`src/rtl/dbg_probe_sampler_if.sv`:
```
// Bundle of probe, capture-control and held-sample signals between the core
// debug taps and the overlay-facing sample-and-hold block.
`timescale 1ns/1ps
interface dbg_probe_sampler_if #(
  parameter int CHANNELS = 8,
  parameter int WIDTH    = 16,
  parameter int DIV_W    = 26,
  parameter int CNT_W    = 16
);
  localparam int TCW = (CHANNELS > 1) ? $clog2(CHANNELS) : 1;

  logic [CHANNELS*WIDTH-1:0] probe_in;
  logic [1:0]                mode;
  logic [DIV_W-1:0]          rate_div;
  logic                      arm;
  logic [TCW-1:0]            trig_chan;
  logic [WIDTH-1:0]          trig_mask;
  logic [WIDTH-1:0]          trig_value;
  logic [CHANNELS*WIDTH-1:0] probe_out;
  logic                      sample_stb;
  logic                      tick;
  logic                      armed;
  logic                      triggered;
  logic [CNT_W-1:0]          sample_count;

  modport master (
    output probe_in, mode, rate_div, arm, trig_chan, trig_mask, trig_value,
    input  probe_out, sample_stb, tick, armed, triggered, sample_count
  );

  modport slave (
    input  probe_in, mode, rate_div, arm, trig_chan, trig_mask, trig_value,
    output probe_out, sample_stb, tick, armed, triggered, sample_count
  );
endinterface

```
`src/rtl/dbg_probe_sampler.sv`:
```
// Sample-and-hold front end for the debug overlay: captures all probe channels
// in continuous, periodic, triggered single-shot or freeze mode.
`timescale 1ns/1ps
module dbg_probe_sampler #(
  parameter int CHANNELS = 8,
  parameter int WIDTH    = 16,
  parameter int DIV_W    = 26,
  parameter int CNT_W    = 16
) (
  input  logic             clk_sys,
  input  logic             reset,
  dbg_probe_sampler_if.slave bus
);
  localparam int PW = CHANNELS * WIDTH;

  localparam logic [1:0] MODE_CONT   = 2'b00;
  localparam logic [1:0] MODE_PER    = 2'b01;
  localparam logic [1:0] MODE_TRIG   = 2'b10;
  localparam logic [1:0] MODE_FREEZE = 2'b11;

  localparam logic [1:0] ST_IDLE  = 2'b00;
  localparam logic [1:0] ST_ARMED = 2'b01;
  localparam logic [1:0] ST_DONE  = 2'b10;

  localparam logic [DIV_W-1:0] DIV_ONE = DIV_W'(1);
  localparam logic [CNT_W-1:0] CNT_ONE = CNT_W'(1);

  logic [PW-1:0]    probe_q;
  logic [1:0]       mode_q;
  logic [DIV_W-1:0] cnt;
  logic             tick;
  logic [1:0]       state;
  logic [PW-1:0]    probe_out;
  logic             sample_stb;
  logic             armed;
  logic             triggered;
  logic [CNT_W-1:0] sample_count;

  logic [WIDTH-1:0] trig_sel;
  logic             chan_ok;
  logic             match;
  logic             cap;
  logic [1:0]       state_nx;
  logic             armed_nx;
  logic             triggered_nx;

  // Out-of-range channel indices can never fire a trigger.
  assign chan_ok = (32'(bus.trig_chan) < 32'(CHANNELS));

  // Select the registered sample of the trigger channel.
  always_comb begin
    trig_sel = '0;
    for (int k = 0; k < CHANNELS; k++) begin
      trig_sel = (32'(bus.trig_chan) == 32'(k)) ? probe_q[k*WIDTH +: WIDTH] : trig_sel;
    end
  end

  assign match = chan_ok && (((trig_sel ^ bus.trig_value) & bus.trig_mask) == '0);

  // Capture decision and trigger state machine; a mode change overrides everything.
  always_comb begin
    cap          = 1'b0;
    state_nx     = state;
    armed_nx     = armed;
    triggered_nx = triggered;
    if (bus.mode != mode_q) begin
      state_nx     = ST_IDLE;
      armed_nx     = 1'b0;
      triggered_nx = 1'b0;
    end else begin
      case (bus.mode)
        MODE_CONT:   cap = 1'b1;
        MODE_PER:    cap = tick;
        MODE_TRIG: begin
          case (state)
            ST_IDLE, ST_DONE: begin
              if (bus.arm) begin
                state_nx     = ST_ARMED;
                armed_nx     = 1'b1;
                triggered_nx = 1'b0;
              end else begin
                state_nx = state;
              end
            end
            ST_ARMED: begin
              if (match) begin
                cap          = 1'b1;
                state_nx     = ST_DONE;
                armed_nx     = 1'b0;
                triggered_nx = 1'b1;
              end else begin
                state_nx = ST_ARMED;
              end
            end
            default: begin
              state_nx     = ST_IDLE;
              armed_nx     = 1'b0;
              triggered_nx = 1'b0;
            end
          endcase
        end
        MODE_FREEZE: cap = 1'b0;
        default:     cap = 1'b0;
      endcase
    end
  end

  // Input register stage and free-running period divider.
  always_ff @(posedge clk_sys) begin
    if (reset) begin
      probe_q <= '0;
      mode_q  <= bus.mode;
      cnt     <= bus.rate_div;
      tick    <= 1'b0;
    end else begin
      probe_q <= bus.probe_in;
      mode_q  <= bus.mode;
      if (cnt == '0) begin
        cnt  <= bus.rate_div;
        tick <= 1'b1;
      end else begin
        cnt  <= cnt - DIV_ONE;
        tick <= 1'b0;
      end
    end
  end

  // Trigger state and status flags.
  always_ff @(posedge clk_sys) begin
    if (reset) begin
      state     <= ST_IDLE;
      armed     <= 1'b0;
      triggered <= 1'b0;
    end else begin
      state     <= state_nx;
      armed     <= armed_nx;
      triggered <= triggered_nx;
    end
  end

  // Held samples, capture strobe and saturating capture counter.
  always_ff @(posedge clk_sys) begin
    if (reset) begin
      probe_out    <= '0;
      sample_stb   <= 1'b0;
      sample_count <= '0;
    end else begin
      sample_stb <= cap;
      if (cap) begin
        probe_out <= probe_q;
        if (sample_count != '1) begin
          sample_count <= sample_count + CNT_ONE;
        end
      end
    end
  end

  assign bus.probe_out    = probe_out;
  assign bus.sample_stb   = sample_stb;
  assign bus.tick         = tick;
  assign bus.armed        = armed;
  assign bus.triggered    = triggered;
  assign bus.sample_count = sample_count;

endmodule

```
`src/flat_wrapper.sv`:
```
// flat-port wrapper written by rule: the top's interface ports become plain ports
module dbg_probe_sampler_flat 
#(
  parameter int CHANNELS = 8,
  parameter int WIDTH    = 16,
  parameter int DIV_W    = 26,
  parameter int CNT_W    = 16
)
  (clk_sys, reset, bus_probe_in, bus_mode, bus_rate_div, bus_arm, bus_trig_chan, bus_trig_mask, bus_trig_value, bus_probe_out, bus_sample_stb, bus_tick, bus_armed, bus_triggered, bus_sample_count);
  dbg_probe_sampler_if #(.CHANNELS(CHANNELS), .WIDTH(WIDTH), .DIV_W(DIV_W), .CNT_W(CNT_W)) bus_i ();
  input  logic clk_sys;
  input  logic reset;
  input wire logic [$bits(bus_i.probe_in)-1:0] bus_probe_in;
  input wire logic [$bits(bus_i.mode)-1:0] bus_mode;
  input wire logic [$bits(bus_i.rate_div)-1:0] bus_rate_div;
  input wire logic [$bits(bus_i.arm)-1:0] bus_arm;
  input wire logic [$bits(bus_i.trig_chan)-1:0] bus_trig_chan;
  input wire logic [$bits(bus_i.trig_mask)-1:0] bus_trig_mask;
  input wire logic [$bits(bus_i.trig_value)-1:0] bus_trig_value;
  output wire logic [$bits(bus_i.probe_out)-1:0] bus_probe_out;
  output wire logic [$bits(bus_i.sample_stb)-1:0] bus_sample_stb;
  output wire logic [$bits(bus_i.tick)-1:0] bus_tick;
  output wire logic [$bits(bus_i.armed)-1:0] bus_armed;
  output wire logic [$bits(bus_i.triggered)-1:0] bus_triggered;
  output wire logic [$bits(bus_i.sample_count)-1:0] bus_sample_count;
  assign bus_i.probe_in = bus_probe_in;
  assign bus_i.mode = bus_mode;
  assign bus_i.rate_div = bus_rate_div;
  assign bus_i.arm = bus_arm;
  assign bus_i.trig_chan = bus_trig_chan;
  assign bus_i.trig_mask = bus_trig_mask;
  assign bus_i.trig_value = bus_trig_value;
  assign bus_probe_out = bus_i.probe_out;
  assign bus_sample_stb = bus_i.sample_stb;
  assign bus_tick = bus_i.tick;
  assign bus_armed = bus_i.armed;
  assign bus_triggered = bus_i.triggered;
  assign bus_sample_count = bus_i.sample_count;
  dbg_probe_sampler #(.CHANNELS(CHANNELS), .WIDTH(WIDTH), .DIV_W(DIV_W), .CNT_W(CNT_W)) u_core (.clk_sys(clk_sys), .reset(reset), .bus(bus_i));
endmodule
```
`config.mk`:
```
export PLATFORM = asap7
export DESIGN_NAME = dbg_probe_sampler_flat
export DESIGN_NICKNAME = d
export VERILOG_FILES = /design/src/rtl/dbg_probe_sampler_if.sv /design/src/rtl/dbg_probe_sampler.sv /design/src/flat_wrapper.sv
export SDC_FILE = /design/constraint.sdc
export NUM_CORES = 1
export LEC_CHECK = 0
export ABC_AREA = 1
export CORE_UTILIZATION = 45
export CORNER = TC
export CTS_BUF_LIST = BUFx16f_ASAP7_75t_R
export DETAILED_ROUTE_END_ITERATION = 16
export DONT_BUFFER_PORTS = 1
export MAX_ROUTING_LAYER = M5
export SLEW_MARGIN = 20
export SYNTH_ARGS = -nofsm -noshare
export SYNTH_HDL_FRONTEND = slang
export SYNTH_SLANG_ARGS = --single-unit
export TNS_END_PERCENT = 30
```
`constraint.sdc`:
```
# times in ps, capacitances in fF
create_clock -name clk_sys -period 590 [get_ports clk_sys]
set_input_delay 59 -clock clk_sys [delete_from_list [all_inputs] [get_ports clk_sys]]
set_output_delay 59 -clock clk_sys [all_outputs]
set_load 5 [all_outputs]
```
==> impl_results.md, run 1 <==
- Gr usage total: 14.4%
- Post-DP HPWL: 4.28 mm
- Endpoints failing setup: 0
- DR WL/cell: 2.55 um
- Crit. End Element: flop
- M2 WL: 2.22 mm
- Syn avg cell area: 0.122 um^2
- Slew headroom: 34.2%
- Number of vias per cell: 6.63
- Critical R2R Launch: u_core.cnt[0]
- Worst Path Required: 647 ps
- Setup TNS: 0 ps
- Grt ovf: 0
- P_sw: 0.379 mW
- Fmax: 1910 MHz
- Run status: complete, no violations
- Worst hold-check path type: input port to flop
- Sequential fraction of the synthesis area: 39.4%
- Synth Warn #: 1
- Num rows: 82
- Nets: 2,220
- Cell variety after synth: 29
- Top-area cell type share of the netlist area: 39.4%
- Critical R2R Capture: u_core.cnt[24]
- Comb power frac: 16.3%
- Core footprint: 495 um^2
- Synth Flop Type: DFFHQNx1
- First-pass GRT wire length: 8.03 mm
- Post-synthesis cell area: 226 um^2
- Count of pins over their slew limit: 0
- Area growth syn-to-layout: 10.0%
- DRC: 0
- Vias: 14,600
- Static leakage: 204 nW
- Reg clk slew, reported paths: 19 ps
- CP Max Fanout: 90
- CP Launch Point: bus_trig_chan[2]
- Initial DRC count: 251
- Maximum vdd ir drop: 0.00270 V
- Die Area: 597 um^2
- Post-CTS Setup Bufs: 0
- GPL Wtd Cong: 0.686
- Int Pwr: 0.972 mW
- Top cells by area, synth: DFFHQNx1, NOR2x1, NAND3x1, INVx1, AO21x1
- Clock Skew: 8.42 ps
- Max-cap viol count: 0
- Worst skew pair latency: 75 ps
- 1st-pass router iterations: 4
- Port Buf Inserts: 0
- WL final: 5.60 mm
- Mapped Nets: 2,053
- IO Pins: 342
- Crit path to: u_core.bus.probe_out[57]
- Worst Reg-to-Reg Cells: 15
- Sink Count: 306
- CTS Buffer Depth: 3
- Post-CTS Resized: 0
- Fin crit period: 524 ps
- Share of flip-flops with an asynchronous set or reset: 0%
- Synth area leader: DFFHQNx1
- Endpoints failing hold: 0
- Syn Inst Count: 1,859
- Slew @ Worst Pin: 211 ps
- Die Y: 24.4 um
- Hold_buf cts: 210
- Diode count: 0
- Die W: 24.4 um
- Sequential share of power: 49.8%
- CTS tree: built
- Post-route non-filler standard cell count: 2,200
- Num CTS Buffers: 18
- Routed length on M4: 579 um
- M3 WL: 2.48 mm
- Layout cell share with drive strength beyond 1: 22.6%
- Sw Share: 28.0%
- Largest net degree at the start of global routing: 128
- Number of global-route vias before repair: 13,800
- Worst setup SP type: input port
- Clk pwr share: 33.9%
- Tcrit/Tclk final: 88.8%
- ANT nets after route: 0
- Number of instances in the placed design: 1,951
- Clk root buf: BUFx16f
- Worst reg2reg setup slack: 105 ps
- Synth Register Bits: 306
- Initial cell density of the core: 45.7%
- RSZ-0062 raised after global routing: false
- Setup CP Type: input port to flop
- P per Cell Area: 5420 nW/um^2
- Crit path DAT: 581 ps
- H-tree depth: 1
==> worst min-delay path by stage <==
stage / end / start / slack [ps] / cells past startpoint
final: u_core.probe_q[101] / bus_probe_in[101] / 4 / 2
after global routing: u_core.probe_q[90] / bus_probe_in[90] / 0.07 / 2
after CTS: u_core.probe_q[56] / bus_probe_in[56] / 0.1 / 2
after detailed placement: u_core.mode_q[0] / bus_mode[0] / 49 / 0
after global placement: u_core.mode_q[0] / bus_mode[0] / 49 / 0
after floorplan: u_core.mode_q[0] / bus_mode[0] / 48 / 0
==> state kept, by name (all words and copies together), names as in the netlist <==
register / cells
u_core.bus.tick: 1
u_core.probe_q: 128
u_core.bus.sample_count: 16
u_core.bus.probe_out: 128
u_core.bus.triggered: 1
u_core.cnt: 26
u_core.bus.sample_stb: 1
u_core.bus.armed: 1
u_core.mode_q: 2
u_core.state: 2
==> stage by stage <==
stage                     setup WS, ps  hold WS, ps  area (um^2)  util [%]  total power, mW
after floorplan                    143         48.4          226         -            0.873
after global placement            63.0         49.1          226      45.6            0.883
after detailed placement          56.8         49.1          226      45.6            0.884
after CTS                          103        0.124          248      50.1             1.35
after global routing              71.7       0.0654          249      50.3             1.38
final                             66.1         3.74          249      50.3             1.35
==> cells by family (layout without fill, tap and decap cells) <==
| kind of cell | Yosys count | count (layout) | share of synthesized area (%) |
|---|---|---|---|
| xor+xnor | 29 | 29 | 2.06 |
| flops | 306 | 306 | 39.4 |
| simple gates | 825 | 825 | 36.1 |
| compound gates | 274 | 274 | 12.3 |
| buf+inv | 425 | 602 | 10.1 |
==> critical path, cell delays in order <==
cell	delay, ps
INVx2	31
BUFx6f	34
NAND2x1	68
OAI22x1	27
NOR2x1	21
NAND3x1	13
AOI21x1	16
NOR2x1	19
NAND2x1	19
NOR2x1	19
NAND3x1	21
AOI21x1	26
BUFx10	40
AO21x1	53
NOR2x1	11
==> Yosys cell counts, types with 21 or more instances <==
cell type / count
NAND2x1: 125
DFFHQNx1: 306
INVx1: 328
OAI21x1: 53
AOI21x1: 53
NOR2x1: 393
BUFx2: 60
NOR3x1: 21
AND2x2: 146
XOR2x2: 26
NAND3x1: 101
AO21x1: 153
==> layout by cell type, fill, tap and decap left out, types with 21 or more instances in the layout <==
cell	count
DFFHQNx1	306
NAND2x1	125
AO21x1	153
NAND3x1	101
NOR2x1	393
INVx1	328
NOR3x1	21
AOI21x1	53
OAI21x1	53
BUFx2	218
AND2x2	146
XOR2x2	26
==> power by group through the flow <==
stage	clock [mW]	combinational, mW	sequential (mW)
after floorplan	0	0.188	0.686
after CTS	0.462	0.219	0.674
after detailed placement	0	0.191	0.693
final	0.458	0.221	0.672
after global routing	0.481	0.231	0.673
after global placement	0	0.191	0.692
==> layer usage <==
layer	vias up	track usage, %	part of all wire [%]
M7	-	-	0
M6	0	-	0
M5	0	3.55	5.8
M4	229	4.61	10
M3	772	21.3	44
M2	7633	24.8	40
M1	5946	-	-
==> area by class of cell <==
type	count	area (um^2)
flip-flops and latches	306	89.2
clock buffers	19	6.09
well taps	164	4.78
inverters	333	14.7
repair buffers	239	18.8
fillers	2535	246
clock inverters	11	1.17
multi-input cells	1128	114
Note: power is estimated with default switching activity, not from simulation.
==> inputs of run 2 (changes only) <==
- CORE_MARGIN: not set -> 2
- CORE_UTILIZATION: 45 -> 62
- PLACE_DENSITY: not set -> 0.8
- SETUP_SLACK_MARGIN: not set -> 10.0
==> impl_results.md, run 2 (synthesized netlist as in run 1, its figures left out) <==
- Run status: finished with violations (was complete, no violations)
- Failing checks: negative setup slack
- IO Pins: 342 (unchanged)
- Num CTS Buffers: 17 (was 18)
- Tcrit/Tclk final: 104% (was 88.8%)
- Worst Path Required: 643 ps (was 647 ps)
- Comb power frac: 16.3% (about the same)
- Endpoints failing hold: 0 (unchanged)
- Area growth syn-to-layout: 7.51% (was 10.0%)
- Commonest non-fill, non-tap cell in the layout: NOR2x1 (unchanged)
- Design Power: 1.33 mW (was 1.35 mW)
- Sw Share: 27.7% (was 28.0%)
- Crit. End Element: flop (unchanged)
- 1st-pass router iterations: 4 (unchanged)
- Crit path DAT: 668 ps (was 581 ps)
- Number of vias per cell: 6.96 (was 6.63)
- P per Cell Area: 5460 nW/um^2 (was 5420 nW/um^2)
- Worst hold-check path type: input port to flop (unchanged)
- Sequential share of power: 50.5% (was 49.8%)
- Number of global-route vias before repair: 13,700 (was 13,800)
- Worst skew pair latency: 75 ps (about the same)
- Layout cell share with drive strength beyond 1: 20.0% (was 22.6%)
- CP Launch Point: bus_trig_chan[2] (unchanged)
- Maximum vdd ir drop: 0.00241 V (was 0.00270 V)
- Critical R2R Launch: u_core.probe_q[5] (was u_core.cnt[0])
- Vias: 14,700 (was 14,600)
- Clock Skew: 10.1 ps (was 8.42 ps)
- Setup TNS: -337 ps (was 0 ps)
- Clk pwr share: 33.2% (was 33.9%)
- Sink Count: 306 (unchanged)
- Num rows: 70 (was 82)
- Die W: 23.1 um (was 24.4 um)
- Commonest non-fill, non-tap cells in the layout: NOR2x1, INVx1, DFFHQNx1, BUFx2, AO21x1 (unchanged)
- Slew @ Worst Pin: 241 ps (was 211 ps)
- Biggest regs: u_core.bus.probe_out: 128 flops, u_core.probe_q: 128 flops, u_core.cnt: 26 flops (unchanged)
- Max stage delay on crit path: 65 ps (was 68 ps)
- Die Area: 534 um^2 (was 597 um^2)
- Endpoints failing setup: 23 (was 0)
- ANT nets after route: 0 (unchanged)
- Register Area: 89.2 um^2 (unchanged)
- Fillers: 1,734 (was 2,535)
- First-pass GRT wire length: 7.88 mm (was 8.03 mm)
- Worst path most repeated cell: NOR2x1 (unchanged)
- WL final: 5.44 mm (was 5.60 mm)
- Reg clk slew, reported paths: 18 ps (was 19 ps)
- Static leakage: 199 nW (was 204 nW)
- Fmax: 1630 MHz (was 1910 MHz)
- CP Max Fanout: 88 (was 90)
- Worst Path Buf+Inv: 3 (unchanged)
- Hold path startpoint: reset (was bus_probe_in[101])
- Largest net degree at the start of global routing: 148 (was 128)
- Setup CP Type: input port to flop (unchanged)
- Diode count: 0 (unchanged)
- CTS Buffer Depth: 3 (unchanged)
- Initial DRC count: 403 (was 251)
- Slew headroom: 24.8% (was 34.2%)
- Slowest cell on crit path: NOR2x2 (was NAND2x1)
- Die Y: 23.1 um (was 24.4 um)
- CTS tree: built (unchanged)
- Cell family with most CP delay: simple AND/OR/NAND/NOR gates (unchanged)
- RSZ-0062 raised after global routing: false (unchanged)
- Initial cell density of the core: 63.0% (was 45.7%)
- Post-CTS Setup Bufs: 0 (unchanged)
- Core footprint: 359 um^2 (was 495 um^2)
- Post-DP HPWL: 4.19 mm (was 4.28 mm)
- Count of pins over their slew limit: 0 (unchanged)
- Footprint of the multi-input gates: 114 um^2 (unchanged)
- Fin crit period: 614 ps (was 524 ps)
- P_sw: 0.368 mW (was 0.379 mW)
- Max-cap viol count: 0 (unchanged)
- H-tree depth: 1 (unchanged)
- Worst setup SP type: input port (unchanged)
- DR WL/cell: 2.58 um (was 2.55 um)
- Final setup margin: -24.2 ps (was 66.1 ps)
- Nets: 2,155 (was 2,220)
- Grt ovf: 0 (unchanged)
- GPL Wtd Cong: 0.664 (was 0.686)
- DRC: 0 (unchanged)
- Int Pwr: 0.961 mW (was 0.972 mW)
- Pre-CTS setup slack: 54.4 ps (was 56.8 ps)
- Clk root buf: BUFx16f (unchanged)
- Critical path, cell by cell: INVx2, NOR2x2, NAND2x1, NAND2x1, NOR2x1, NAND3x1, AOI21x1, NOR2x1, NAND2x1, NOR2x1, NAND3x1, AOI21x1, BUFx24, BUFx24, AO21x1, NOR2x1 (was INVx2, BUFx6f, NAND2x1, OAI22x1, NOR2x1, NAND3x1, AOI21x1, NOR2x1, NAND2x1, NOR2x1, NAND3x1, AOI21x1, BUFx10, AO21x1, NOR2x1)
- Port Buf Inserts: 0 (unchanged)
- Gr usage total: 15.3% (was 14.4%)
-- run 2: worst paths after layout --
| check | end | slack, ps | cells after the start |
|---|---|---|---|
| max | u_core.bus.probe_out[103] | -24 | 16 |
| min reg2reg | u_core.bus.armed | 55 | 1 |
| max reg2reg | u_core.bus.probe_out[103] | 14 | 16 |
| min | u_core.bus.tick | 1 | 2 |
-- run 2: routing by layer --
| layer | vias up | GRT usage, % | wire, um |
|---|---|---|---|
| M7 | - | - | 0 |
| M6 | 0 | - | 0 |
| M5 | 0 | 5.11 | 427 |
| M4 | 239 | 5.85 | 742 |
| M3 | 960 | 22.2 | 2380 |
| M2 | 7676 | 24.7 | 1890 |
| M1 | 5816 | - | - |
-- run 2: power by group through the flow --
stage                     registers, mW  logic [mW]  clock network [mW]
after global placement            0.691       0.187                   0
after detailed placement          0.692       0.189                   0
after global routing              0.672       0.226               0.461
after CTS                         0.673       0.210               0.444
final                             0.671       0.216               0.441
after floorplan                   0.686       0.188                   0
-- run 2: timing repair --
action	4_1_cts	5_1_grt
hold buffers	158	1
endpoints found under the hold margin	171	13
gates resized for setup	0	0
-- run 2: area by class of cell --
cell class | count | area share, %
multi-input combinational | 1128 | 47.0
clock inverter | 10 | 0.276
tap | 140 | 1.68
inverter | 333 | 6.03
sequential | 306 | 36.7
clock buffer | 19 | 2.50
timing repair buffer | 175 | 5.87
-- run 2: stage by stage --
stage	cells	hold slack (ps)	instance area, um^2	utilization (%)
4_1_cts	2108	0.184	242	67.5
6_report	2111	1.10	243	67.7
3_3_place_gp	1921	48.9	224	62.4
2_1_floorplan	1859	48.4	226	-
5_1_grt	2111	1.69	243	67.7
3_5_place_dp	1921	48.9	224	62.4
==> inputs of run 3 (changes only) <==
- CORE_UTILIZATION: 62 -> 45
- PLACE_DENSITY: 0.8 -> 0.61
- SKIP_CTS_REPAIR_TIMING: not set -> 1
==> impl_results.md, run 3 (synthesized netlist as in run 1, its figures left out) <==
- Fin crit period: 547 ps (was 614 ps)
- GRT M2 Usage: 20.4% (was 24.7%)
- Commonest non-fill, non-tap cells in the layout: NOR2x1, INVx1, DFFHQNx1, BUFx2, AO21x1 (unchanged)
- M3 WL: 2.60 mm (was 2.38 mm)
- Setup TNS: 0 ps (was -337 ps)
- WL final: 5.89 mm (was 5.44 mm)
- Crit path DAT: 602 ps (was 668 ps)
- Fmax: 1830 MHz (was 1630 MHz)
- Number of global-route vias before repair: 12,800 (was 13,700)
- Fillers: 2,517 (was 1,734)
- H-tree depth: 1 (unchanged)
- Worst Path Required: 645 ps (was 643 ps)
- Worst skew pair latency: 77 ps (was 75 ps)
- Routed length on M4: 619 um (was 742 um)
- Sink Count: 306 (unchanged)
- Post-DP HPWL: 4.58 mm (was 4.19 mm)
- CTS tree: built (unchanged)
- Biggest regs: u_core.bus.probe_out: 128 flops, u_core.probe_q: 128 flops, u_core.cnt: 26 flops (unchanged)
- Layout cell share with drive strength beyond 1: 21.0% (was 20.0%)
- Clk root buf: BUFx16f (unchanged)
- Setup CP Type: input port to flop (unchanged)
- Run status: complete, no violations (was finished with violations)
- RSZ-0062 raised after global routing: false (unchanged)
- Critical R2R Launch: u_core.probe_q[6] (was u_core.probe_q[5])
- ANT nets after route: 0 (unchanged)
- M2 WL: 2.27 mm (was 1.89 mm)
- Endpoints failing setup: 0 (was 23)
- Num CTS Buffers: 18 (was 17)
- WHS Path Cells: 2 (unchanged)
- Global-route layer with the greatest usage: M2 (unchanged)
- Worst hold-check path type: input port to flop (unchanged)
- Hold EP: u_core.probe_q[12] (was u_core.bus.tick)
- Critical R2R Capture: u_core.bus.probe_out[42] (was u_core.bus.probe_out[103])
- Slew headroom: 29.2% (was 24.8%)
- Die W: 26.4 um (was 23.1 um)
- 1st-pass router iterations: 4 (unchanged)
- GPL Wtd Cong: 0.649 (was 0.664)
- Design Power: 1.34 mW (was 1.33 mW)
- Num rows: 82 (was 70)
- Number of vias per cell: 6.76 (was 6.96)
- M4 Track Usage GR: 5.24% (was 5.85%)
- Nets: 2,183 (was 2,155)
- Gr usage total: 12.4% (was 15.3%)
- Commonest non-fill, non-tap cell in the layout: NOR2x1 (unchanged)
- Maximum vdd ir drop: 0.00243 V (was 0.00241 V)
- Crit. End Element: flop (unchanged)
- Initial DRC count: 250 (was 403)
- CP Max Fanout: 78 (was 88)
- Initial cell density of the core: 45.7% (was 63.0%)
- Static leakage: 202 nW (was 199 nW)
- DRC: 0 (unchanged)
- Die Area: 698 um^2 (was 534 um^2)
- Worst reg2reg setup slack: 71 ps (was 14 ps)
- Reg clk slew, reported paths: 21 ps (was 18 ps)
- Max-cap viol count: 0 (unchanged)
- Port Buf Inserts: 0 (unchanged)
- Tcrit/Tclk final: 92.7% (was 104%)
- Grt ovf: 0 (unchanged)
- IO Pins: 342 (unchanged)
- Endpoints failing hold: 0 (unchanged)
- Worst Reg-to-Reg Cells: 16 (unchanged)
- First-pass GRT wire length: 8.10 mm (was 7.88 mm)
- Count of pins over their slew limit: 0 (unchanged)
- Slew @ Worst Pin: 227 ps (was 241 ps)
- CTS Buffer Depth: 3 (unchanged)
- Area growth syn-to-layout: 8.72% (was 7.51%)
- Global-route track usage on M3: 17.5% (was 22.2%)
- Die Y: 26.4 um (was 23.1 um)
- Hold path startpoint: bus_probe_in[12] (was reset)
- P per Cell Area: 5430 nW/um^2 (was 5460 nW/um^2)
- Worst setup SP type: input port (unchanged)
- DR WL/cell: 2.72 um (was 2.58 um)
- Core footprint: 495 um^2 (was 359 um^2)
- Largest net degree at the start of global routing: 150 (was 148)
- Vias: 14,600 (was 14,700)
- Clock Skew: 10.6 ps (was 10.1 ps)
- Diode count: 0 (unchanged)
[run 3: changes by cell type in the layout (fill, tap and decap cells not counted), sizes merged]
cell  before  now
BUF      194  221
INV      343  346
[run 3: metal layers]
layer,vias up,part of all wire (%)
M4,233,11
M5,0,6.7
M6,0,0
M2,7737,39
M3,795,44
M7,-,0
M1,5874,-
[run 3: through the flow]
stage	setup slack [ps]	cells	cell area, um^2	hold WS, ps	util (%)
global placement	70.3	1951	225	49.2	45.6
floorplan	143	1859	226	48.4	-
detailed placement	63.4	1951	225	49.2	45.6
finish	43.2	2165	246	0.672	49.7
CTS	139	1983	232	-33.3	47.0
global route	32.3	2165	246	-0.643	49.7
[run 3: worst max path at each step]
stage	slack, ps	to	cells past startpoint	start
after global routing	32	u_core.bus.probe_out[42]	17	bus_trig_chan[2]
after CTS	139	u_core.bus.sample_count[1]	15	u_core.bus.sample_count[0]
final	43	u_core.bus.probe_out[42]	17	bus_trig_chan[2]
after floorplan	143	u_core.bus.sample_count[12]	18	bus_trig_chan[0]
after global placement	70	u_core.bus.probe_out[42]	16	bus_trig_chan[2]
after detailed placement	63	u_core.bus.probe_out[22]	17	bus_trig_chan[2]
[run 3: critical path, stage by stage]
cell     delay [ps]
INVx2            36
BUFx6f           40
NAND2x2          37
OAI21x1          30
INVx1            15
NAND2x1          14
OAI21x1          12
AOI21x1          14
NOR2x1           16
NAND2x1          17
NOR2x1           18
NAND3x1          18
AOI21x1          22
BUFx24           34
BUFx24           46
AO21x1           54
NOR2x1           11
[run 3: cell type report]
class                           count  area (um^2)  area share (%)
Inverter                          333         14.7            5.96
Sequential cell                   306         89.2            36.3
Timing Repair Buffer              202         16.1            6.56
Tap cell                          164         4.78            1.94
Multi-Input combinational cell   1128          114            46.4
Clock inverter                     13        0.846           0.344
Clock buffer                       19         6.09            2.48
[run 3: power breakdown]
group | switching [mW] | leakage [nW] | internal (mW)
combinational | 0.126 | 123 | 0.0884
clock | 0.221 | 10.5 | 0.229
sequential | 0.0245 | 68.7 | 0.648
total | 0.371 | 202 | 0.966
